This design was run with modified .lib files in place of the original ASAP7 PDK's. Gate delays, capacitances and power were changed (see the excerpt below), so these are not the results of the original ASAP7. The PDK's .lef, .gds and wire RC files are unchanged.

--- src/rtl/dlfloat_operand_loader_if.sv ---
`default_nettype none
// +--------------------------------------------------------------------+
// | dlfloat_operand_loader_if : byte-in / operand-pair-out bus bundle  |
// | Revision 1.0                                                       |
// +--------------------------------------------------------------------+
interface dlfloat_operand_loader_if #(
   parameter int CNT_W = 8
);
   logic [7:0]       byte_in;
   logic             byte_valid;
   logic             byte_ready;
   logic             mac_ready;
   logic [15:0]      op_a;
   logic [15:0]      op_b;
   logic             op_valid;
   logic             op_nan;
   logic             op_zero;
   logic             frame_err;
   logic [CNT_W-1:0] pair_count;

   // master is the loader itself; slave is the byte source / MAC side
   modport master (
      input  byte_in, byte_valid, mac_ready,
      output byte_ready, op_a, op_b, op_valid, op_nan, op_zero,
             frame_err, pair_count
   );

   modport slave (
      output byte_in, byte_valid, mac_ready,
      input  byte_ready, op_a, op_b, op_valid, op_nan, op_zero,
             frame_err, pair_count
   );
endinterface
`default_nettype wire

--- src/rtl/dlfloat_operand_loader.sv ---
`default_nettype none
// +--------------------------------------------------------------------+
// | dlfloat_operand_loader : assembles byte stream into DLFloat16      |
// | operand pairs with a one-entry holding slot and mid-frame timeout. |
// | Revision 1.0                                                       |
// +--------------------------------------------------------------------+
module dlfloat_operand_loader #(
   parameter int TIMEOUT_CYCLES = 255,
   parameter int TO_W           = 8,
   parameter int CNT_W          = 8
) (
   input  logic                      clk,
   input  logic                      rst_n,
   dlfloat_operand_loader_if.master  bus
);

   typedef enum logic [0:0] {
      COLLECT = 1'b0,
      FULL    = 1'b1
   } state_t;

   localparam logic [TO_W-1:0] TO_LAST = TO_W'(TIMEOUT_CYCLES - 1);

   state_t             state_q, state_d;
   logic [1:0]         byte_idx_q, byte_idx_d;
   logic [15:0]        asm_a_q, asm_a_d;
   logic [15:0]        asm_b_q, asm_b_d;
   logic [TO_W-1:0]    to_cnt_q, to_cnt_d;
   logic [15:0]        op_a_q, op_a_d;
   logic [15:0]        op_b_q, op_b_d;
   logic               op_valid_q, op_valid_d;
   logic               op_nan_q, op_nan_d;
   logic               op_zero_q, op_zero_d;
   logic               frame_err_q, frame_err_d;
   logic [CNT_W-1:0]   pair_count_q, pair_count_d;
   logic               rdy_en_q;

   logic               accept;
   logic               consume;
   logic               load;
   logic [15:0]        ld_a;
   logic [15:0]        ld_b;

   // Keeps byte_ready low while in reset and releases it on the first edge after
   always_ff @(posedge clk or negedge rst_n) begin
      if (!rst_n) rdy_en_q <= 1'b0;
      else        rdy_en_q <= 1'b1;
   end

   assign bus.byte_ready = rdy_en_q & (state_q == COLLECT);
   assign accept         = bus.byte_valid & bus.byte_ready;
   assign consume        = op_valid_q & bus.mac_ready;

   always_comb begin
      state_d      = state_q;
      byte_idx_d   = byte_idx_q;
      asm_a_d      = asm_a_q;
      asm_b_d      = asm_b_q;
      to_cnt_d     = to_cnt_q;
      op_a_d       = op_a_q;
      op_b_d       = op_b_q;
      op_valid_d   = op_valid_q;
      op_nan_d     = op_nan_q;
      op_zero_d    = op_zero_q;
      frame_err_d  = 1'b0;
      pair_count_d = pair_count_q;
      load         = 1'b0;
      ld_a         = asm_a_q;
      ld_b         = asm_b_q;

      if (consume) begin
         op_valid_d   = 1'b0;
         pair_count_d = pair_count_q + 1'b1;
      end

      case (state_q)
         COLLECT: begin
            if (accept) begin
               to_cnt_d   = '0;
               byte_idx_d = byte_idx_q + 2'd1;
               case (byte_idx_q)
                  2'd0: asm_a_d[7:0]  = bus.byte_in;
                  2'd1: asm_a_d[15:8] = bus.byte_in;
                  2'd2: asm_b_d[7:0]  = bus.byte_in;
                  default: begin
                     asm_b_d[15:8] = bus.byte_in;
                     // Bypass the last byte so a free slot loads without a bubble
                     if (!op_valid_q || consume) begin
                        load = 1'b1;
                        ld_b = {bus.byte_in, asm_b_q[7:0]};
                     end else begin
                        state_d = FULL;
                     end
                  end
               endcase
            end else if (byte_idx_q == 2'd0) begin
               to_cnt_d = '0;
            end else if (to_cnt_q == TO_LAST) begin
               byte_idx_d  = 2'd0;
               to_cnt_d    = '0;
               asm_a_d     = '0;
               asm_b_d     = '0;
               frame_err_d = 1'b1;
            end else begin
               to_cnt_d = to_cnt_q + 1'b1;
            end
         end
         FULL: begin
            to_cnt_d = '0;
            if (consume) begin
               load       = 1'b1;
               byte_idx_d = 2'd0;
               state_d    = COLLECT;
            end
         end
         default: state_d = COLLECT;
      endcase

      if (load) begin
         op_a_d     = ld_a;
         op_b_d     = ld_b;
         op_valid_d = 1'b1;
         op_nan_d   = (ld_a == 16'hFFFF) || (ld_b == 16'hFFFF);
         op_zero_d  = ((ld_a == 16'h0000) || (ld_b == 16'h0000)) &&
                      !((ld_a == 16'hFFFF) || (ld_b == 16'hFFFF));
      end
   end

   always_ff @(posedge clk or negedge rst_n) begin
      if (!rst_n) begin
         state_q      <= COLLECT;
         byte_idx_q   <= 2'd0;
         asm_a_q      <= '0;
         asm_b_q      <= '0;
         to_cnt_q     <= '0;
         op_a_q       <= '0;
         op_b_q       <= '0;
         op_valid_q   <= 1'b0;
         op_nan_q     <= 1'b0;
         op_zero_q    <= 1'b0;
         frame_err_q  <= 1'b0;
         pair_count_q <= '0;
      end else begin
         state_q      <= state_d;
         byte_idx_q   <= byte_idx_d;
         asm_a_q      <= asm_a_d;
         asm_b_q      <= asm_b_d;
         to_cnt_q     <= to_cnt_d;
         op_a_q       <= op_a_d;
         op_b_q       <= op_b_d;
         op_valid_q   <= op_valid_d;
         op_nan_q     <= op_nan_d;
         op_zero_q    <= op_zero_d;
         frame_err_q  <= frame_err_d;
         pair_count_q <= pair_count_d;
      end
   end

   assign bus.op_a       = op_a_q;
   assign bus.op_b       = op_b_q;
   assign bus.op_valid   = op_valid_q;
   assign bus.op_nan     = op_nan_q;
   assign bus.op_zero    = op_zero_q;
   assign bus.frame_err  = frame_err_q;
   assign bus.pair_count = pair_count_q;

endmodule
`default_nettype wire

--- src/flat_wrapper.sv ---
// flat-port wrapper written by rule: the top's interface ports become plain ports
module dlfloat_operand_loader_flat 
#(
   parameter int TIMEOUT_CYCLES = 255,
   parameter int TO_W           = 8,
   parameter int CNT_W          = 8
)
  (clk, rst_n, bus_byte_in, bus_byte_valid, bus_mac_ready, bus_byte_ready, bus_op_a, bus_op_b, bus_op_valid, bus_op_nan, bus_op_zero, bus_frame_err, bus_pair_count);
  dlfloat_operand_loader_if #(.CNT_W(CNT_W)) bus_i ();
  input  logic clk;
  input  logic rst_n;
  input wire logic [$bits(bus_i.byte_in)-1:0] bus_byte_in;
  input wire logic [$bits(bus_i.byte_valid)-1:0] bus_byte_valid;
  input wire logic [$bits(bus_i.mac_ready)-1:0] bus_mac_ready;
  output wire logic [$bits(bus_i.byte_ready)-1:0] bus_byte_ready;
  output wire logic [$bits(bus_i.op_a)-1:0] bus_op_a;
  output wire logic [$bits(bus_i.op_b)-1:0] bus_op_b;
  output wire logic [$bits(bus_i.op_valid)-1:0] bus_op_valid;
  output wire logic [$bits(bus_i.op_nan)-1:0] bus_op_nan;
  output wire logic [$bits(bus_i.op_zero)-1:0] bus_op_zero;
  output wire logic [$bits(bus_i.frame_err)-1:0] bus_frame_err;
  output wire logic [$bits(bus_i.pair_count)-1:0] bus_pair_count;
  assign bus_i.byte_in = bus_byte_in;
  assign bus_i.byte_valid = bus_byte_valid;
  assign bus_i.mac_ready = bus_mac_ready;
  assign bus_byte_ready = bus_i.byte_ready;
  assign bus_op_a = bus_i.op_a;
  assign bus_op_b = bus_i.op_b;
  assign bus_op_valid = bus_i.op_valid;
  assign bus_op_nan = bus_i.op_nan;
  assign bus_op_zero = bus_i.op_zero;
  assign bus_frame_err = bus_i.frame_err;
  assign bus_pair_count = bus_i.pair_count;
  dlfloat_operand_loader #(.TIMEOUT_CYCLES(TIMEOUT_CYCLES), .TO_W(TO_W), .CNT_W(CNT_W)) u_core (.clk(clk), .rst_n(rst_n), .bus(bus_i));
endmodule
--- config.mk ---
export PLATFORM = asap7
export DESIGN_NAME = dlfloat_operand_loader_flat
export DESIGN_NICKNAME = d
export VERILOG_FILES = /design/src/rtl/dlfloat_operand_loader_if.sv /design/src/rtl/dlfloat_operand_loader.sv /design/src/flat_wrapper.sv
export SDC_FILE = /design/constraint.sdc
export NUM_CORES = 1
export LEC_CHECK = 0
export ABC_AREA = 0
export BUFFER_PORTS_ARGS = -buffer_cell BUFx2_ASAP7_75t_R
export CELL_PAD_IN_SITES_DETAIL_PLACEMENT = 1
export CELL_PAD_IN_SITES_GLOBAL_PLACEMENT = 1
export CORE_ASPECT_RATIO = 1.1
export CORE_UTILIZATION = 51
export CORNER = TC
export DETAILED_ROUTE_END_ITERATION = 6
export PLACE_DENSITY = 0.95
export RECOVER_POWER = 25
export SYNTH_ARGS = -nofsm -noshare
export SYNTH_HDL_FRONTEND = slang
export SYNTH_SLANG_ARGS = --single-unit
export TC_NLDM_LIB_FILES = /design/modified/asap7sc7p5t_AO_RVT_TT_nldm_211120.lib /design/modified/asap7sc7p5t_INVBUF_RVT_TT_nldm_220122.lib /design/modified/asap7sc7p5t_OA_RVT_TT_nldm_211120.lib /design/modified/asap7sc7p5t_SIMPLE_RVT_TT_nldm_211120.lib /design/modified/asap7sc7p5t_SEQ_RVT_TT_nldm_220123.lib
--- constraint.sdc ---
# times in ps, capacitances in fF
create_clock -name clk -period 670 [get_ports clk]
set_clock_uncertainty 5 [all_clocks]
set_input_delay 134 -clock clk [delete_from_list [all_inputs] [get_ports clk]]
set_output_delay 134 -clock clk [all_outputs]
set_load 5 [all_outputs]
--- asap7_excerpts/config.mk ---
# Some lines of asap7/config.mk
# The design's config.mk overrides what is set with ?=.
export DONT_USE_CELLS          = *x1p*_ASAP7* *xp*_ASAP7*
export DONT_USE_CELLS          += SDF* ICG*
export IO_PLACER_H             ?= M4
export IO_PLACER_V             ?= M5
export MIN_ROUTING_LAYER       ?= M2
export MIN_CLK_ROUTING_LAYER   ?= M4
export MAX_ROUTING_LAYER       ?= M7
--- asap7_excerpts/tech.lef ---
# Some lines of asap7/lef/asap7_tech_1x_201209.lef
LAYER M1
  TYPE ROUTING ;
  DIRECTION VERTICAL ;
  PITCH 0.036 ;
  WIDTH 0.018 ;
END M1
LAYER M2
  TYPE ROUTING ;
  DIRECTION HORIZONTAL ;
  WIDTH 0.018 ;
  PITCH 0.045 0.036 ;
END M2
LAYER M3
  TYPE ROUTING ;
  DIRECTION VERTICAL ;
  PITCH 0.036 ;
  WIDTH 0.018 ;
END M3
LAYER M4
  TYPE ROUTING ;
  DIRECTION HORIZONTAL ;
  PITCH 0.048 ;
  WIDTH 0.024 ;
END M4
LAYER M5
  TYPE ROUTING ;
  DIRECTION VERTICAL ;
  PITCH 0.048 ;
  WIDTH 0.024 ;
END M5
LAYER M6
  TYPE ROUTING ;
  DIRECTION HORIZONTAL ;
  PITCH 0.064 ;
  WIDTH 0.032 ;
END M6
LAYER M7
  TYPE ROUTING ;
  DIRECTION VERTICAL ;
  PITCH 0.064 ;
  WIDTH 0.032 ;
  TYPE ROUTING ;
  DIRECTION VERTICAL ;
END M7
# Some lines of asap7/lef/asap7sc7p5t_28_R_1x_220121a.lef
SITE asap7sc7p5t
  CLASS CORE ;
  SIZE 0.054 BY 0.270 ;
END asap7sc7p5t
--- asap7_excerpts/setRC.tcl ---
# Some lines of asap7/setRC.tcl
# kohm/um and fF/um, for estimates until the routed wires are extracted.
set_layer_rc -layer M2 -resistance 4.62311E-02 -capacitance 1.84542E-01
set_layer_rc -layer M3 -resistance 3.63251E-02 -capacitance 1.53955E-01
set_layer_rc -layer M4 -resistance 2.03083E-02 -capacitance 1.89434E-01
set_layer_rc -layer M5 -resistance 1.93005E-02 -capacitance 1.71593E-01
set_layer_rc -layer M6 -resistance 1.18619E-02 -capacitance 1.76146E-01
set_layer_rc -layer M7 -resistance 1.25311E-02 -capacitance 1.47030E-01
set_wire_rc -signal -resistance 3.23151E-02 -capacitance 1.73323E-01
set_wire_rc -clock -resistance 5.13971E-02 -capacitance 1.44549E-01
--- asap7_excerpts/modified/cells.lib ---
/* Modified .lib (not the original ASAP7 values) */
/* An excerpt, not the whole library; the values are the modified ones that the flow read. Cells:
   for some kinds of gate, the type with the most total area after synthesis of the first run. Some
   cells of the worst setup path after layout of the first run are included. Some of that path's
   arcs have their delay table, with only the index points near the path's slews and loads. Further
   tables are examples, with their first few index points only. All files have the units and
   conditions of the first. Other cells, attributes and tables are omitted. */
/* /design/modified/asap7sc7p5t_AO_RVT_TT_nldm_211120.lib (modified) */
library (asap7sc7p5t_AO_RVT_TT_nldm_211120) {
  delay_model : table_lookup;
  capacitive_load_unit (1,ff);
  leakage_power_unit : "1pW";
  time_unit : "1ps";
  voltage_unit : "1V";
  input_threshold_pct_fall : 50;
  input_threshold_pct_rise : 50;
  nom_voltage : 0.7;
  output_threshold_pct_fall : 50;
  output_threshold_pct_rise : 50;
  slew_lower_threshold_pct_fall : 10;
  slew_lower_threshold_pct_rise : 10;
  slew_upper_threshold_pct_fall : 90;
  slew_upper_threshold_pct_rise : 90;
  lu_table_template (delay_template_7x7_x1) {
    variable_1 : input_net_transition;
    variable_2 : total_output_net_capacitance;
  }
  cell (AOI21x1_ASAP7_75t_R) {
    area : 0.11664;
    leakage_power () {
      value : 148.542;
    }
    pin (Y) {
      direction : output;
      function : "(!A1 * !B) + (!A2 * !B)";
      max_capacitance : 23.04;
      timing () {
        related_pin : "A1";
        timing_sense : negative_unate;
        timing_type : combinational;
        cell_rise (delay_template_7x7_x1) {
          index_1 ("5, 10");
          index_2 ("0.36, 0.72, 1.44");
          values ( \
            "5.09887, 6.05243, 7.88466", \
            "5.87717, 6.82167, 8.66487" \
          );
        }
      }
    }
    pin (A1) {
      direction : input;
      capacitance : 1.53528;
    }
    pin (A2) {
      direction : input;
      capacitance : 1.32934;
    }
    pin (B) {
      direction : input;
      capacitance : 1.56543;
    }
  }
}
/* /design/modified/asap7sc7p5t_INVBUF_RVT_TT_nldm_220122.lib (modified) */
library (asap7sc7p5t_INVBUF_RVT_TT_nldm_211120) {
  lu_table_template (delay_template_7x7_x1) {
    variable_1 : input_net_transition;
    variable_2 : total_output_net_capacitance;
  }
  cell (BUFx2_ASAP7_75t_R) {
    area : 0.0729;
    leakage_power () {
      value : 102.319;
    }
    pin (Y) {
      direction : output;
      function : "A";
      max_capacitance : 92.16;
      timing () {
        related_pin : "A";
        timing_sense : positive_unate;
        timing_type : combinational;
        cell_rise (delay_template_7x7_x1) {
          index_1 ("5, 10");
          index_2 ("2.88, 5.76, 11.52");
          values ( \
            "15.576, 20.1715, 28.9696", \
            "16.8897, 21.5695, 30.3152" \
          );
        }
      }
    }
    pin (A) {
      direction : input;
      capacitance : 0.646478;
    }
  }
  cell (INVx1_ASAP7_75t_R) {
    area : 0.04374;
    leakage_power () {
      value : 33.2532;
    }
    pin (Y) {
      direction : output;
      function : "!A";
      max_capacitance : 46.08;
      timing () {
        related_pin : "A";
        timing_sense : negative_unate;
        timing_type : combinational;
        cell_rise (delay_template_7x7_x1) {
          index_1 ("20, 40, 80");
          index_2 ("2.88, 5.76");
          values ( \
            "18.6248, 28.5626", \
            "24.8478, 35.1665", \
            "34.0918, 47.8012" \
          );
        }
      }
    }
    pin (A) {
      direction : input;
      capacitance : 0.8617;
    }
  }
}
/* /design/modified/asap7sc7p5t_OA_RVT_TT_nldm_211120.lib (modified) */
library (asap7sc7p5t_OA_RVT_TT_nldm_211120) {
  lu_table_template (delay_template_7x7_x1) {
    variable_1 : input_net_transition;
    variable_2 : total_output_net_capacitance;
  }
  power_lut_template (power_template_7x7_x1) {
    variable_1 : input_transition_time;
    variable_2 : total_output_net_capacitance;
  }
  cell (OA21x2_ASAP7_75t_R) {
    area : 0.10206;
    leakage_power () {
      value : 108.471;
    }
    pin (Y) {
      direction : output;
      function : "(A1 * B) + (A2 * B)";
      max_capacitance : 92.16;
      timing () {
        related_pin : "A1";
        timing_sense : positive_unate;
        timing_type : combinational;
        cell_rise (delay_template_7x7_x1) {
          index_1 ("5, 10");
          index_2 ("1.44, 2.88, 5.76");
          values ( \
            "13.883, 16.3104, 20.5234", \
            "14.8841, 17.3098, 21.5176" \
          );
        }
      }
      internal_power () {
        related_pin : "B";
        when : "(!A1 * A2)";
        rise_power (power_template_7x7_x1) {
          index_1 ("5, 10, 20");
          index_2 ("1.44, 2.88");
          values ( \
            "0.157901, 0.165532", \
            "0.154535, 0.161936", \
            "0.150731, 0.154157" \
          );
        }
      }
    }
    pin (A1) {
      direction : input;
      capacitance : 0.504762;
    }
    pin (A2) {
      direction : input;
      capacitance : 0.532251;
    }
    pin (B) {
      direction : input;
      capacitance : 0.521115;
    }
  }
}
/* /design/modified/asap7sc7p5t_SIMPLE_RVT_TT_nldm_211120.lib (modified) */
library (asap7sc7p5t_SIMPLE_RVT_TT_nldm_211120) {
  lu_table_template (delay_template_7x7_x1) {
    variable_1 : input_net_transition;
    variable_2 : total_output_net_capacitance;
  }
  power_lut_template (power_template_7x7_x1) {
    variable_1 : input_transition_time;
    variable_2 : total_output_net_capacitance;
  }
  cell (AND2x2_ASAP7_75t_R) {
    area : 0.08748;
    leakage_power () {
      value : 106.348;
    }
    pin (Y) {
      direction : output;
      function : "(A * B)";
      max_capacitance : 92.16;
      timing () {
        related_pin : "A";
        timing_sense : positive_unate;
        timing_type : combinational;
        cell_rise (delay_template_7x7_x1) {
          index_1 ("20, 40, 80");
          index_2 ("1.44, 2.88");
          values ( \
            "18.0771, 20.886", \
            "21.0667, 23.9225", \
            "25.3618, 28.3399" \
          );
        }
      }
    }
    pin (A) {
      direction : input;
      capacitance : 0.483326;
    }
    pin (B) {
      direction : input;
      capacitance : 0.526322;
    }
  }
  cell (NAND2x1_ASAP7_75t_R) {
    area : 0.08748;
    leakage_power () {
      value : 65.6896;
    }
    pin (Y) {
      direction : output;
      function : "(!A) + (!B)";
      max_capacitance : 46.08;
      timing () {
        related_pin : "A";
        timing_sense : negative_unate;
        timing_type : combinational;
        cell_rise (delay_template_7x7_x1) {
          index_1 ("5, 10, 20");
          index_2 ("0.72, 1.44, 2.88");
          values ( \
            "9.54693, 12.274, 17.593", \
            "11.1251, 13.9417, 19.2429", \
            "14.4906, 17.2541, 22.6211" \
          );
        }
      }
      internal_power () {
        related_pin : "B";
        rise_power (power_template_7x7_x1) {
          index_1 ("5, 10");
          index_2 ("0.72, 1.44, 2.88");
          values ( \
            "0.106642, 0.110884, 0.11432", \
            "0.102447, 0.105771, 0.109615" \
          );
        }
      }
    }
    pin (A) {
      direction : input;
      capacitance : 0.901067;
    }
    pin (B) {
      direction : input;
      capacitance : 0.901201;
    }
  }
  cell (NOR2x1_ASAP7_75t_R) {
    area : 0.08748;
    leakage_power () {
      value : 86.9866;
    }
    pin (Y) {
      direction : output;
      function : "(!A * !B)";
      max_capacitance : 46.08;
      timing () {
        related_pin : "A";
        timing_sense : negative_unate;
        timing_type : combinational;
        cell_rise (delay_template_7x7_x1) {
          index_1 ("5, 10");
          index_2 ("0.72, 1.44");
          values ( \
            "8.9263, 11.6247", \
            "10.3724, 13.0921" \
          );
        }
      }
    }
    pin (A) {
      direction : input;
      capacitance : 1.19162;
    }
    pin (B) {
      direction : input;
      capacitance : 1.21044;
    }
  }
  cell (OR4x1_ASAP7_75t_R) {
    area : 0.10206;
    leakage_power () {
      value : 87.9386;
    }
    pin (Y) {
      direction : output;
      function : "(A) + (B) + (C) + (D)";
      max_capacitance : 46.08;
      timing () {
        related_pin : "A";
        timing_sense : positive_unate;
        timing_type : combinational;
        cell_rise (delay_template_7x7_x1) {
          index_1 ("5, 10");
          index_2 ("0.72, 1.44");
          values ( \
            "13.6315, 16.7278", \
            "15.3433, 18.425" \
          );
        }
      }
    }
    pin (A) {
      direction : input;
      capacitance : 0.81676;
    }
    pin (B) {
      direction : input;
      capacitance : 0.756041;
    }
    pin (C) {
      direction : input;
      capacitance : 0.750454;
    }
    pin (D) {
      direction : input;
      capacitance : 0.777108;
    }
  }
  cell (TIEHIx1_ASAP7_75t_R) {
    area : 0.04374;
    leakage_power () {
      value : 0.797918;
    }
    pin (H) {
      direction : output;
      function : "1";
    }
  }
  cell (XNOR2x2_ASAP7_75t_R) {
    area : 0.16038;
    leakage_power () {
      value : 298.037;
    }
    pin (Y) {
      direction : output;
      function : "(A * B) + (!A * !B)";
      max_capacitance : 92.16;
      timing () {
        related_pin : "A";
        timing_sense : positive_unate;
        timing_type : combinational;
        when : "B";
        cell_rise (delay_template_7x7_x1) {
          index_1 ("5, 10, 20");
          index_2 ("1.44, 2.88, 5.76");
          values ( \
            "18.0987, 21.1532, 26.3985", \
            "19.053, 22.107, 27.3535", \
            "20.911, 23.9549, 29.1819" \
          );
        }
      }
    }
    pin (A) {
      direction : input;
      capacitance : 1.245;
    }
    pin (B) {
      direction : input;
      capacitance : 1.20365;
    }
  }
}
/* /design/modified/asap7sc7p5t_SEQ_RVT_TT_nldm_220123.lib (modified) */
library (asap7sc7p5t_SEQ_RVT_TT_nldm_220123) {
  lu_table_template (delay_template_7x7) {
    variable_1 : input_net_transition;
    variable_2 : total_output_net_capacitance;
  }
  power_lut_template (passive_power_template_7x1) {
    variable_1 : input_transition_time;
  }
  cell (DFFASRHQNx1_ASAP7_75t_R) {
    area : 0.37908;
    leakage_power () {
      value : 262.585;
    }
    pin (QN) {
      direction : output;
      function : "IQN";
      max_capacitance : 46.08;
      timing () {
        related_pin : "CLK";
        timing_sense : non_unate;
        timing_type : rising_edge;
        cell_fall (delay_template_7x7) {
          index_1 ("20, 40, 80");
          index_2 ("1.44, 2.88");
          values ( \
            "67.6421, 77.3676", \
            "73.7036, 83.4321", \
            "82.4971, 92.2283" \
          );
        }
      }
    }
    pin (CLK) {
      direction : input;
      capacitance : 0.578624;
      internal_power () {
        when : "(!D * !RESETN * !SETN * !QN)";
        rise_power (passive_power_template_7x1) {
          index_1 ("5, 10, 20");
          values ( \
            "0.18157, 0.179593, 0.176275" \
          );
        }
      }
    }
    pin (D) {
      direction : input;
      capacitance : 0.702099;
    }
    pin (RESETN) {
      direction : input;
      capacitance : 0.924737;
    }
    pin (SETN) {
      direction : input;
      capacitance : 1.34931;
    }
    ff (IQN,IQNN) {
      clear : "!SETN";
      clocked_on : "CLK";
      next_state : "!D";
      preset : "!RESETN";
    }
  }
}
Results with the modified .lib:
# Word-level counts from Yosys, hierarchy flattened
# Index checks and enable logic that the tools add are counted.
# W data, S select, Z words.
[totals]
register_bits = 88
in_bits = 12
[classes]
bitwise = 4
eq_ne = 13
reduce_logical = 18
n_mux = 37
add_sub_neg = 3
[op_table]
columns = ["op", "count"]
rows = [
  ["$mux W16", 8],
  ["$mux W8", 7],
  ["$eq A16 B16 Y1 const B", 2],
  ["$logic_not A16 Y1", 2],
  ["$add A8 B1 Y8 const B", 2],
  ["$pmux W8 S2", 1],
  ["$reduce_and A4 Y1", 4],
  ["$mux W1", 14],
  ["$ne A2 B2 Y1 const B", 5],
  ["$eq A8 B8 Y1 const B", 1],
  ["$mux W2", 4],
  ["$ne A3 B2 Y1 const B", 2],
  ["$reduce_bool A2 Y1", 3],
  ["$pmux W1 S2", 2],
  ["$pmux W2 S2", 1],
  ["$and A1 B1 Y1", 3],
  ["$logic_or A1 B1 Y1", 3],
  ["$reduce_and A3 Y1", 1],
  ["$reduce_or A3 Y1", 1],
  ["$add A2 B1 Y2 const B", 1],
  ["$eq A2 B1 Y1 const B", 1],
  ["$eq A2 B2 Y1 const B", 1],
  ["$logic_not A1 Y1", 2],
  ["$logic_not A2 Y1", 1],
  ["3 further kinds", 3],
]

# Longest topological paths before layout
# Gate-level depths: netlist of the first run.
[logic_depth]
word_depth = 10
depth_mapped = 8
ltp_nobuf = 6

# Worst setup path before layout of the first run
# OpenSTA, ideal clock, no wires.
[synth_path]
path_kind = "input -> register"
from = "input port bus_mac_ready"
to = "register u_core.pair_count_q[7], in the netlist u_core.bus.pair_count[7]"
n_path_buf = 0
setup_time_ps = 28.9
path_slack_ps = 345.6
stages = 5
t_required_ps = 636.1
t_arrival_ps = 290.5
cell_sequence = "NAND2x1 OR4x1 OR4x1 OR2x2 XNOR2x1"
[synth_between]
elab_chain_cells = 1
[synth_rtl]
columns = ["item", "line", "rtl"]
rows = [
  ["from (decl)", "flat_wrapper.sv:14", "input wire logic [$bits(bus_i.mac_ready)-1:0] bus_mac_ready;"],
  ["$and A1 B1 Y1", "dlfloat_operand_loader.sv:52", "assign consume = op_valid_q & bus.mac_ready;"],
  ["to (signal assigned)", "dlfloat_operand_loader.sv:155", "pair_count_q <= pair_count_d;"],
  ["to (decl)", "dlfloat_operand_loader.sv:35", "logic [CNT_W-1:0] pair_count_q, pair_count_d;"],
]
# No other way between the ends.
# A chain may end at the register's enable or synchronous reset.

# Worst setup path after layout of the first run
[layout_path]
from = "register u_core.rdy_en_q"
to = "output port bus_byte_ready"
[layout_between]
elab_chain_cells = 1
[layout_rtl]
columns = ["item", "line", "rtl"]
rows = [
  ["from (decl)", "dlfloat_operand_loader.sv:36", "logic rdy_en_q;"],
  ["from (signal assigned)", "dlfloat_operand_loader.sv:46", "if (!rst_n) rdy_en_q <= 1'b0;"],
  ["from (signal assigned)", "dlfloat_operand_loader.sv:47", "else rdy_en_q <= 1'b1;"],
  ["$and A1 B1 Y1", "dlfloat_operand_loader.sv:50", "assign bus.byte_ready = rdy_en_q & (state_q == COLLECT);"],
  ["to (decl)", "flat_wrapper.sv:15", "output wire logic [$bits(bus_i.byte_ready)-1:0] bus_byte_ready;"],
]
# No other way between the ends.

# Use of the excerpt's cells after synthesis of the first run
[synth_cells_by_type]
columns = ["lib_cell", "count", "total_area_um2"]
rows = [
  ["DFFASRHQNx1", 88, 33.359],
  ["NAND2x1", 77, 6.736],
  ["OA21x2", 63, 6.430],
  ["INVx1", 51, 2.231],
  ["AND2x2", 17, 1.487],
  ["OR4x1", 12, 1.225],
  ["AOI21x1", 10, 1.166],
  ["BUFx2", 12, 0.875],
  ["XNOR2x2", 5, 0.802],
  ["NOR2x1", 1, 0.087],
  ["TIEHIx1", 1, 0.044],
  ["other types (17)", 68, 7.275],
  ["all cells", 405, 61.717],
]

# Worst setup path after layout of the first run, arc by arc
# With extracted wires. A load is pins plus wire; the timer also models wire resistance, so a delay can differ from the table's value at that load.
[layout_path_start]
path_kind = "register -> output"
launch_clk_at_ps = 51.2
[layout_arcs]
columns = ["lib_cell", "pins", "edge_in_out", "wire_delay_in_ps", "in_slew_ps", "fanout", "output_load_fF", "cell_delay_ps"]
rows = [
  ["DFFASRHQNx1", "CLK -> QN", "rise -> fall", 0.0, 23.5, 3, 2.71, 77.2],
  ["INVx1", "A -> Y", "fall -> rise", 0.1, 39.9, 5, 4.45, 30.3],
  ["AND2x2", "A -> Y", "rise -> rise", 0.3, 41.5, 1, 1.02, 20.4],
  ["BUFx2", "A -> Y", "rise -> rise", 0.1, 9.4, 1, 5.26, 20.2],
]
[layout_path_end]
t_arrival_ps = 200.4
t_required_ps = 531.0
path_slack_ps = 330.6

Results with the modified .lib:
==> flow_metrics.tcl, run 1 <==
set metrics [dict create \
    crit_cells 3 \
    track_usage_pct 9.18 \
    pin_count 57 \
    layout_setup_ws_ps 331 \
    seq_area_um2 33.4 \
    r2r_slack_ps 349 \
    placed_area_um2 71.0 \
    numCtsBuffers 9 \
    holdPathStages 1 \
    final_nets 559 \
    cp_slowest_cell "DFFASRHQNx1" \
    fp.coreArea_um2 118 \
    final_area_um2 72.8 \
    drt-pass1-iter-count 4 \
    pre_cts_ws_ps 312 \
    m2Wirelength_um 419 \
    syn-cell-area_um2 61.7 \
    timing.hold.ws_ps 54.4 \
    yosysWarnings 1 \
    outcome "finished, final reports clean" \
    clk_pin_slew_ps 23 \
    hold_end "u_core.bus.op_b[11]" \
    cts_tree "done" \
    crit_arrival_ps 200 \
    ys_ff_latch 88 \
    wl_m3_um 642 \
    yosysMostFrequentCell "DFFASRHQNx1" \
    r2r_cells 6 \
    nFillCells 872 \
    cellPowerDensity_nw_per_um2 7830 \
    ant_nets 0 \
    clock-sinks 88 \
    antenna_cells 0 \
    synthDistinctLibCells 28 \
    startpoint "u_core.rdy_en_q" \
    cts_resized 0 \
    async_flop_share_pct 100 \
    multi_input_area_um2 24.8 \
    cp_cell_sequence "INVx1 > AND2x2 > BUFx2" \
    initial_core_util_pct 52.2 \
    yosysSeqAreaShare_pct 54.1 \
    synth_area_leader_cell "DFFASRHQNx1" \
    worst_pin_slew_ps 221 \
    worstReg2RegEnd "u_core.bus.op_zero" \
    maxSlewViolCount 0 \
    stdcell_count 636 \
    max_freq_mhz 2950 \
    setup_viol 0 \
    yosysTopAreaCellShare_pct 54.1 \
    area_growth_pct 18.0 \
    fin_crit_sh_pct 50.7 \
    gp_congestion 0.540 \
    routed_wl_um 1210 \
    rr_startpoint "u_core.byte_idx_q[1]" \
    overflow 0 \
    die_h_um 13.5 \
    vias_per_cell 6.50 \
    critPathMaxFanout 5 \
    min-delay-start "u_core.bus.op_b[11]" \
    max_stage_delay_ps 77 \
    drcViolationCount 0 \
    port_buffers 56 \
    relSlewSlack_pct 30.9 \
    die_area_um2 169 \
    critPathBufInv 2 \
    post-cts-setup-buffer-count 0 \
    cts_buffer_depth 2 \
    p_total_mw 0.570 \
    cts_max_level 3 \
    power_leakage_nw 38.3 \
    final_util_pct 61.6 \
    rows 42 \
    synth-main-ff-cell "DFFASRHQNx1" \
    dpl.hpwl_um 903 \
    insertion_delay_ps 51 \
    layout-drive-gt1-share_pct 31.9 \
    fin_setup_tns_ps 0 \
    synth.avg_cell_area_um2 0.152 \
    grt_setup_unrepaired "no" \
    end_kind "primary output" \
    wl_per_cell_um 1.91 \
    grt_pass1_vias 4127 \
    start_kind "flip-flop" \
    synth_cells 405 \
    grt_max_degree 58 \
    critical_path_required_ps 531 \
    top_layer "M5" \
    post-place-cells 620 \
    timing.hold.worst.class "flip-flop to flip-flop" \
    cp_top_family "flip-flops" \
    cts-root-buf "BUFx4" \
    die_w_um 12.5 \
    synth_commonest_cells "DFFASRHQNx1, NAND2x1, OA21x2" \
    fin_crit_ps 339 \
    hold_buffers 0 \
    grt_pass1_wl_um 1990 \
    maxCapViolCount 0 \
    vias 4131 \
    ir_drop_uv 3700 \
    dr_wl_m4_um 109 \
    critical_path_class "flip-flop to primary output" \
    hold_viol_final 0 \
    initialDrtViolationCount 116 \
    synthTopCellsByArea "DFFASRHQNx1, NAND2x1, OA21x2" \
]
-- metal layers --
layer / vias up / GRT usage [%]
M7: - / 0
M1: 1533 / -
M4: 51 / 2.18
M5: 0 / 3.30
M3: 240 / 19.9
M6: 0 / 0
M2: 2307 / 19.4
-- cells in the final DEF (no fill, tap or decap) --
master and n:
AOI211x1 1, BUFx24 1, BUFx4 9, AO32x1 1, OR4x1 12, NOR2x1 1, INVx3 2, INVx1 51
AO21x1 7, BUFx2 56, XNOR2x1 1, NAND2x1 77, TIEHIx1 89, OR3x1 8, XNOR2x2 5, AND4x1 7
AOI22x1 2, OA21x2 63, OA211x2 8, OR5x1 5, AND3x1 6, XOR2x2 2, OAI21x1 7, OR2x2 5
AND2x2 17, AND5x1 3, DFFASRHQNx1 88, BUFx4f 1, BUFx3 1, AOI21x1 10, AND4x2 1, INVx2 5
-- flip-flops by register name, summed over array words and instances, names as in the netlist --
register	cells
u_core.bus.op_nan	1
u_core.bus.op_valid	1
u_core.bus.op_b	16
u_core.to_cnt_q	8
u_core.bus.op_a	16
u_core.bus.pair_count	8
u_core.asm_a_q	16
u_core.rdy_en_q	1
u_core.state_q	1
u_core.bus.op_zero	1
u_core.bus.frame_err	1
u_core.asm_b_q	16
u_core.byte_idx_q	2
-- worst max-delay path by stage --
stage | endpoint | slack (ps)
2_1_floorplan | u_core.bus.pair_count[7] | 346
3_3_place_gp | u_core.bus.op_zero | 318
3_5_place_dp | u_core.bus.op_zero | 312
4_1_cts | bus_byte_ready | 332
5_1_grt | bus_byte_ready | 324
6_report | bus_byte_ready | 331
-- worst register-to-register path, stage delays in order, from the launching register on --
cell and delay [ps]:
DFFASRHQNx1 95, OR2x2 41, OR4x1 54, OR4x1 44, OA21x2 13, OR4x1 43
AOI21x1 9
-- logic make-up after synthesis --
| logic type | Yosys count | share of synthesized area [%] |
|---|---|---|
| compound gates | 99 | 17.1 |
| other cells | 1 | 0.0709 |
| xor+xnor | 8 | 2.10 |
| flops | 88 | 54.1 |
| buf+inv | 67 | 5.69 |
| simple gates | 142 | 21.0 |
-- cell type report --
class	count	area share, %
clock buffers	11	2.02
clock inverters	5	0.441
inverters	53	3.22
multi-input cells	249	34.1
flip-flops and latches	88	45.8
well taps	84	3.36
tie cells	89	5.35
repair buffers	57	5.73
-- power breakdown --
| part | switching, mW | internal, mW | leakage, nW | total (mW) |
|---|---|---|---|---|
| clock | 0.0632 | 0.0255 | 1.64 | 0.0887 |
| sequential | 0.0670 | 0.162 | 14.0 | 0.229 |
| combinational | 0.158 | 0.0937 | 22.6 | 0.252 |
Power figures use the tool's default switching activity.
==> inputs of run 2 (changes only) <==
ABC_AREA = 1   (was 0)
CORE_UTILIZATION = 48   (was 51)
PLACE_DENSITY = 0.92   (was 0.95)
clock period = 330 ps   (was 670 ps; I/O delays follow)
Results with the modified .lib:
==> run 2 against run 1 <==
The run now ends with max-capacitance violations, max-slew violations unresolved; design area up 4.8%; die area is 11% higher; highest routed layer unchanged; clock power is 82% higher.
==> flow_metrics.tcl, run 2 <==
set metrics [dict create \
    ant_nets 0 \
    fin_setup_tns_ps 0 \
    synth-main-ff-cell "DFFASRHQNx1" \
    hold_viol_final 0 \
    clock-sinks 88 \
    die_h_um 14.2 \
    dpl.hpwl_um 984 \
    critPathMaxFanout 36 \
    hold_buffers 0 \
    critical-path-top-cell-by-count "NAND2x2" \
    rr_startpoint "u_core.byte_idx_q[1]" \
    max_freq_mhz 3290 \
    vias 4543 \
    ys_ff_latch 88 \
    setup_viol 0 \
    yosysTopAreaCellShare_pct 51.0 \
    async_flop_share_pct 100 \
    worst_pin_slew_ps 369 \
    cellPowerDensity_nw_per_um2 15700 \
    numCtsBuffers 9 \
    wl_per_cell_um 1.83 \
    max_stage_delay_ps 82 \
    critical_path_class "flip-flop to flip-flop" \
    vias_per_cell 6.47 \
    timing.hold.worst.class "input port to flip-flop" \
    cts_max_level 3 \
    synth_area_leader_cell "DFFASRHQNx1" \
    nFillCells 1000 \
    clk_pin_slew_ps 23 \
    drt-pass1-iter-count 3 \
    grt_pass1_vias 4423 \
    port_buffers 56 \
    power_leakage_nw 41.5 \
    cp_slowest_cell "DFFASRHQNx1" \
    synth_commonest_cells "INVx1, DFFASRHQNx1, OAI21x1" \
    maxCapViolCount 1 \
    initialDrtViolationCount 64 \
    routed_wl_um 1280 \
    hold_end "u_core.bus.op_valid" \
    ir_drop_uv 5980 \
    synthDistinctLibCells 30 \
    m2Wirelength_um 472 \
    synth.avg_cell_area_um2 0.142 \
    cp_cell_sequence "NOR2x2 > OA21x2 > NAND2x2 > NAND2x2 > INVx4 > NOR2x1 > AO21x2" \
    cts-root-buf "BUFx4" \
    end_kind "flip-flop" \
    grt_max_degree 89 \
    cts_tree "done" \
    drcViolationCount 0 \
    holdPathStages 3 \
    syn-cell-area_um2 65.4 \
    final_common_cell "INVx1" \
    cts_buffer_depth 2 \
    fin_crit_sh_pct 92.2 \
    pre_cts_ws_ps 38.0 \
    antenna_cells 0 \
    yosysWarnings 1 \
    area_growth_pct 16.7 \
    critPathBufInv 1 \
    wl_m3_um 665 \
    pin_count 57 \
    worstReg2RegEnd "u_core.bus.op_a[0]" \
    insertion_delay_ps 51 \
    synthTopCellsByArea "DFFASRHQNx1, OAI21x1, INVx1" \
    violations "max-capacitance violations, max-slew violations" \
    cp_top_family "simple AND/OR/NAND/NOR gates" \
    fin_crit_ps 304 \
    critical_path_required_ps 358 \
    layout-drive-gt1-share_pct 20.9 \
    final_nets 619 \
    post-cts-setup-buffer-count 0 \
    initial_core_util_pct 48.6 \
    fp.coreArea_um2 135 \
    die_w_um 13.1 \
    maxSlewViolCount 89 \
    layout_setup_ws_ps 25.7 \
    relSlewSlack_pct -15.2 \
    grt_pass1_wl_um 2120 \
    track_usage_pct 8.79 \
    yosysMostFrequentCell "INVx1" \
    overflow 0 \
    grt_setup_unrepaired "no" \
    die_area_um2 187 \
    rows 45 \
    cts_resized 0 \
    min-delay-start "bus_mac_ready" \
    synth_cells 462 \
    outcome "complete, but fails checks" \
    start_kind "flip-flop" \
    r2r_slack_ps 26 \
    dr_wl_m4_um 103 \
    yosysSeqAreaShare_pct 51.0 \
    mostFrequentLayoutCells "INVx1, TIEHIx1, DFFASRHQNx1" \
    r2r_cells 7 \
    crit_arrival_ps 332 \
    gp_congestion 0.597 \
]
==> run 2: changes by cell type after synthesis, sizes merged, moves of 11 or more <==
cell / previous run / this run
AND2: 17 / 6
AND3: 6 / 33
AND4: 8 / 25
AO21: 7 / 44
INV: 53 / 105
NAND2: 77 / 17
NOR2: 1 / 34
OA21: 63 / 8
OAI21: 7 / 47
==> run 2: how the worst max path moves through the flow <==
stage | start | slack (ps) | cells past startpoint | endpoint
finish | u_core.byte_idx_q[1] | 26 | 7 | u_core.bus.op_a[0]
CTS | u_core.byte_idx_q[0] | 29 | 8 | u_core.bus.op_nan
global route | u_core.byte_idx_q[0] | 15 | 8 | u_core.bus.op_nan
floorplan | u_core.byte_idx_q[1] | 71 | 8 | u_core.bus.op_b[15]
global placement | u_core.byte_idx_q[0] | 40 | 8 | u_core.bus.op_nan
detailed placement | u_core.byte_idx_q[1] | 38 | 8 | u_core.bus.op_nan
==> run 2: metal layers <==
| layer | GRT usage, % | vias up | part of all wire [%] |
|---|---|---|---|
| M7 | 0 | - | 0 |
| M6 | 0 | 0 | 0 |
| M5 | 2.82 | 0 | 3.3 |
| M4 | 2.41 | 41 | 8.0 |
| M3 | 18.5 | 224 | 52 |
| M2 | 19.1 | 2587 | 37 |
| M1 | - | 1691 | - |
==> run 2: power breakdown <==
group          leakage, nW  internal [mW]  switching (mW)
registers             12.9          0.312           0.112
logic                 27.4          0.180           0.429
clock network         1.23         0.0396           0.122
==> run 2: through the flow <==
| step | utilization, % | area, um2 | hold WS [ps] | power [mW] | std cells |
|---|---|---|---|---|---|
| after floorplan | - | 69.3 | 38.4 | 0.920 | 550 |
| after global placement | 55.7 | 74.9 | 51.9 | 1.02 | 686 |
| after detailed placement | 55.7 | 74.9 | 52.0 | 1.04 | 686 |
| after CTS | 56.8 | 76.4 | 26.8 | 1.20 | 702 |
| after global routing | 56.7 | 76.3 | 24.8 | 1.25 | 702 |
| final | 56.7 | 76.3 | 27.1 | 1.19 | 702 |
==> run 2: final cells by class <==
cell class / count / area [um2] / share of cell area (%)
Clock inverter: 3 / 0.190 / 0.248
Timing Repair Buffer: 63 / 4.68 / 6.13
Multi-Input combinational cell: 251 / 25.6 / 33.5
Tie cell: 89 / 3.89 / 5.10
Tap cell: 90 / 2.62 / 3.44
Sequential cell: 88 / 33.4 / 43.7
Clock buffer: 13 / 1.30 / 1.70
Inverter: 105 / 4.69 / 6.15
==> run 2: logic make-up after synthesis <==
| kind of cell | synth area share, % |
|---|---|
| flip-flops | 51.0 |
| buffers and inverters | 9.85 |
| AO/OA/AOI/OAI | 16.8 |
| other | 0.0669 |
| AND/OR/NAND/NOR | 20.0 |
| XOR/XNOR | 2.21 |
==> run 2: worst reg2reg max path, stage delays in order, from the launching register on <==
cell,delay (ps)
DFFASRHQNx1,82
NOR2x2,27
OA21x2,24
NAND2x2,31
NAND2x2,31
INVx4,31
NOR2x1,42
AO21x2,13
==> inputs of run 3 (changes only) <==
CORE_UTILIZATION = 40   (was 48)
PLACE_DENSITY = 0.81   (was 0.92)
Results with the modified .lib:
==> run 3 against run 2 <==
The run now ends clean; critical path type unchanged; combinational power is essentially flat; clock-buffer cell count shrank 1; via count shrank 0.31%; maximum frequency grew 7.9%; power is essentially flat; first-iteration DRC count grew 98%; sequential cell count is the same; cell count grew 1.4%; hold slack lost 9.1 ps; critical path depth is the same; non-clock buffer count grew 3; design area grew 0.50%.
==> flow_metrics.tcl, run 3 (synthesis gave the netlist of run 2 again) <==
set metrics [dict create \
    cts_resized 0 \
    clock-sinks 88 \
    antenna_cells 0 \
    gp_congestion 0.581 \
    cts_tree "done" \
    nFillCells 1091 \
    ir_drop_uv 3090 \
    crit_arrival_ps 310 \
    cts_buffer_depth 2 \
    die_h_um 15.4 \
    grt_pass1_wl_um 2170 \
    fin_crit_sh_pct 85.5 \
    vias 4529 \
    final_common_cell "INVx1" \
    grt_setup_unrepaired "no" \
    worst_pin_slew_ps 135 \
    setup_viol 0 \
    fin_crit_ps 282 \
    die_w_um 14.2 \
    insertion_delay_ps 52 \
    critical_path_class "flip-flop to flip-flop" \
    end_kind "flip-flop" \
    maxSlewViolCount 0 \
    outcome "finished, final reports clean" \
    dpl.hpwl_um 1040 \
    ant_nets 0 \
    critical_path_required_ps 358 \
    post-cts-setup-buffer-count 0 \
    drcViolationCount 0 \
    routed_wl_um 1350 \
    rows 49 \
    relSlewSlack_pct 57.9 \
    grt_max_degree 37 \
    fp.coreArea_um2 161 \
    initialDrtViolationCount 127 \
    final_area_um2 76.7 \
    maxCapViolCount 0 \
    fin_setup_tns_ps 0 \
    hold_buffers 0 \
    max_freq_mhz 3550 \
    power_leakage_nw 41.7 \
    r2r_slack_ps 48 \
    numCtsBuffers 9 \
    grt_pass1_vias 4312 \
    startpoint "u_core.byte_idx_q[1]" \
    seq_area_um2 33.4 \
    overflow 0 \
    cellPowerDensity_nw_per_um2 15600 \
    placed_area_um2 75.4 \
    final_nets 622 \
    rr_startpoint "u_core.byte_idx_q[1]" \
    drt-pass1-iter-count 4 \
    start_kind "flip-flop" \
    critPathMaxFanout 36 \
    cts-root-buf "BUFx4" \
    timing.hold.worst.class "input port to async pin" \
    wl_per_cell_um 1.89 \
    vias_per_cell 6.36 \
    die_area_um2 219 \
    hold_viol_final 0 \
    clk_pin_slew_ps 22 \
    pin_count 57 \
    layout-drive-gt1-share_pct 21.2 \
    multi_input_area_um2 25.6 \
    p_total_mw 1.19 \
    cts_max_level 3 \
    area_growth_pct 17.2 \
    port_buffers 56 \
    mostFrequentLayoutCells "INVx1, TIEHIx1, DFFASRHQNx1" \
    track_usage_pct 7.79 \
    initial_core_util_pct 40.7 \
]
-- run 3: metrics by stage --
| step | setup WS [ps] | hold slack (ps) | utilization [%] | instances |
|---|---|---|---|---|
| after floorplan | 70.7 | 38.4 | - | 550 |
| after global placement | 65.9 | 51.7 | 46.9 | 697 |
| after detailed placement | 59.1 | 52.4 | 46.9 | 697 |
| after CTS | 48.6 | 20.1 | 47.8 | 712 |
| after global routing | 39.7 | 16.9 | 47.7 | 712 |
| final | 48.0 | 18.0 | 47.7 | 712 |
-- run 3: layer usage --
metal,routed length [um],up-vias,global-route usage [%]
M1,-,1696,-
M5,44,0,3.03
M4,117,44,1.90
M7,0,-,0
M2,503,2573,18.2
M6,0,0,0
M3,680,216,15.2
-- run 3: final timing paths --
kind	cells past startpoint	end
setup / recovery	7	u_core.bus.op_a[0]
hold / removal	1	u_core.bus.pair_count[4]
setup reg to reg	7	u_core.bus.op_a[0]
hold reg to reg	1	u_core.asm_b_q[8]
max in group asynchronous	2	u_core.asm_b_q[5]
min in group clk	3	u_core.bus.op_valid
-- run 3: area by class of cell --
class | count | share of cell area (%)
inverter | 105 | 6.12
multi-input combinational | 251 | 33.3
sequential | 88 | 43.5
clock inverter | 3 | 0.266
tap | 98 | 3.73
clock buffer | 12 | 1.54
timing repair buffer | 66 | 6.43
tie | 89 | 5.08
-- run 3: critical path: stages, from the launching register on --
cell and delay (ps):
DFFASRHQNx1 80, NOR2x2 26, OA21x2 23, NAND2x2 20
NAND2x2 22, INVx4 25, NOR2x1 23, AO21x2 14
-- run 3: power breakdown --
part	switching, mW	total (mW)	leakage [nW]	internal (mW)
sequential	0.111	0.423	12.9	0.312
combinational	0.431	0.611	27.6	0.180
clock	0.123	0.160	1.14	0.0367
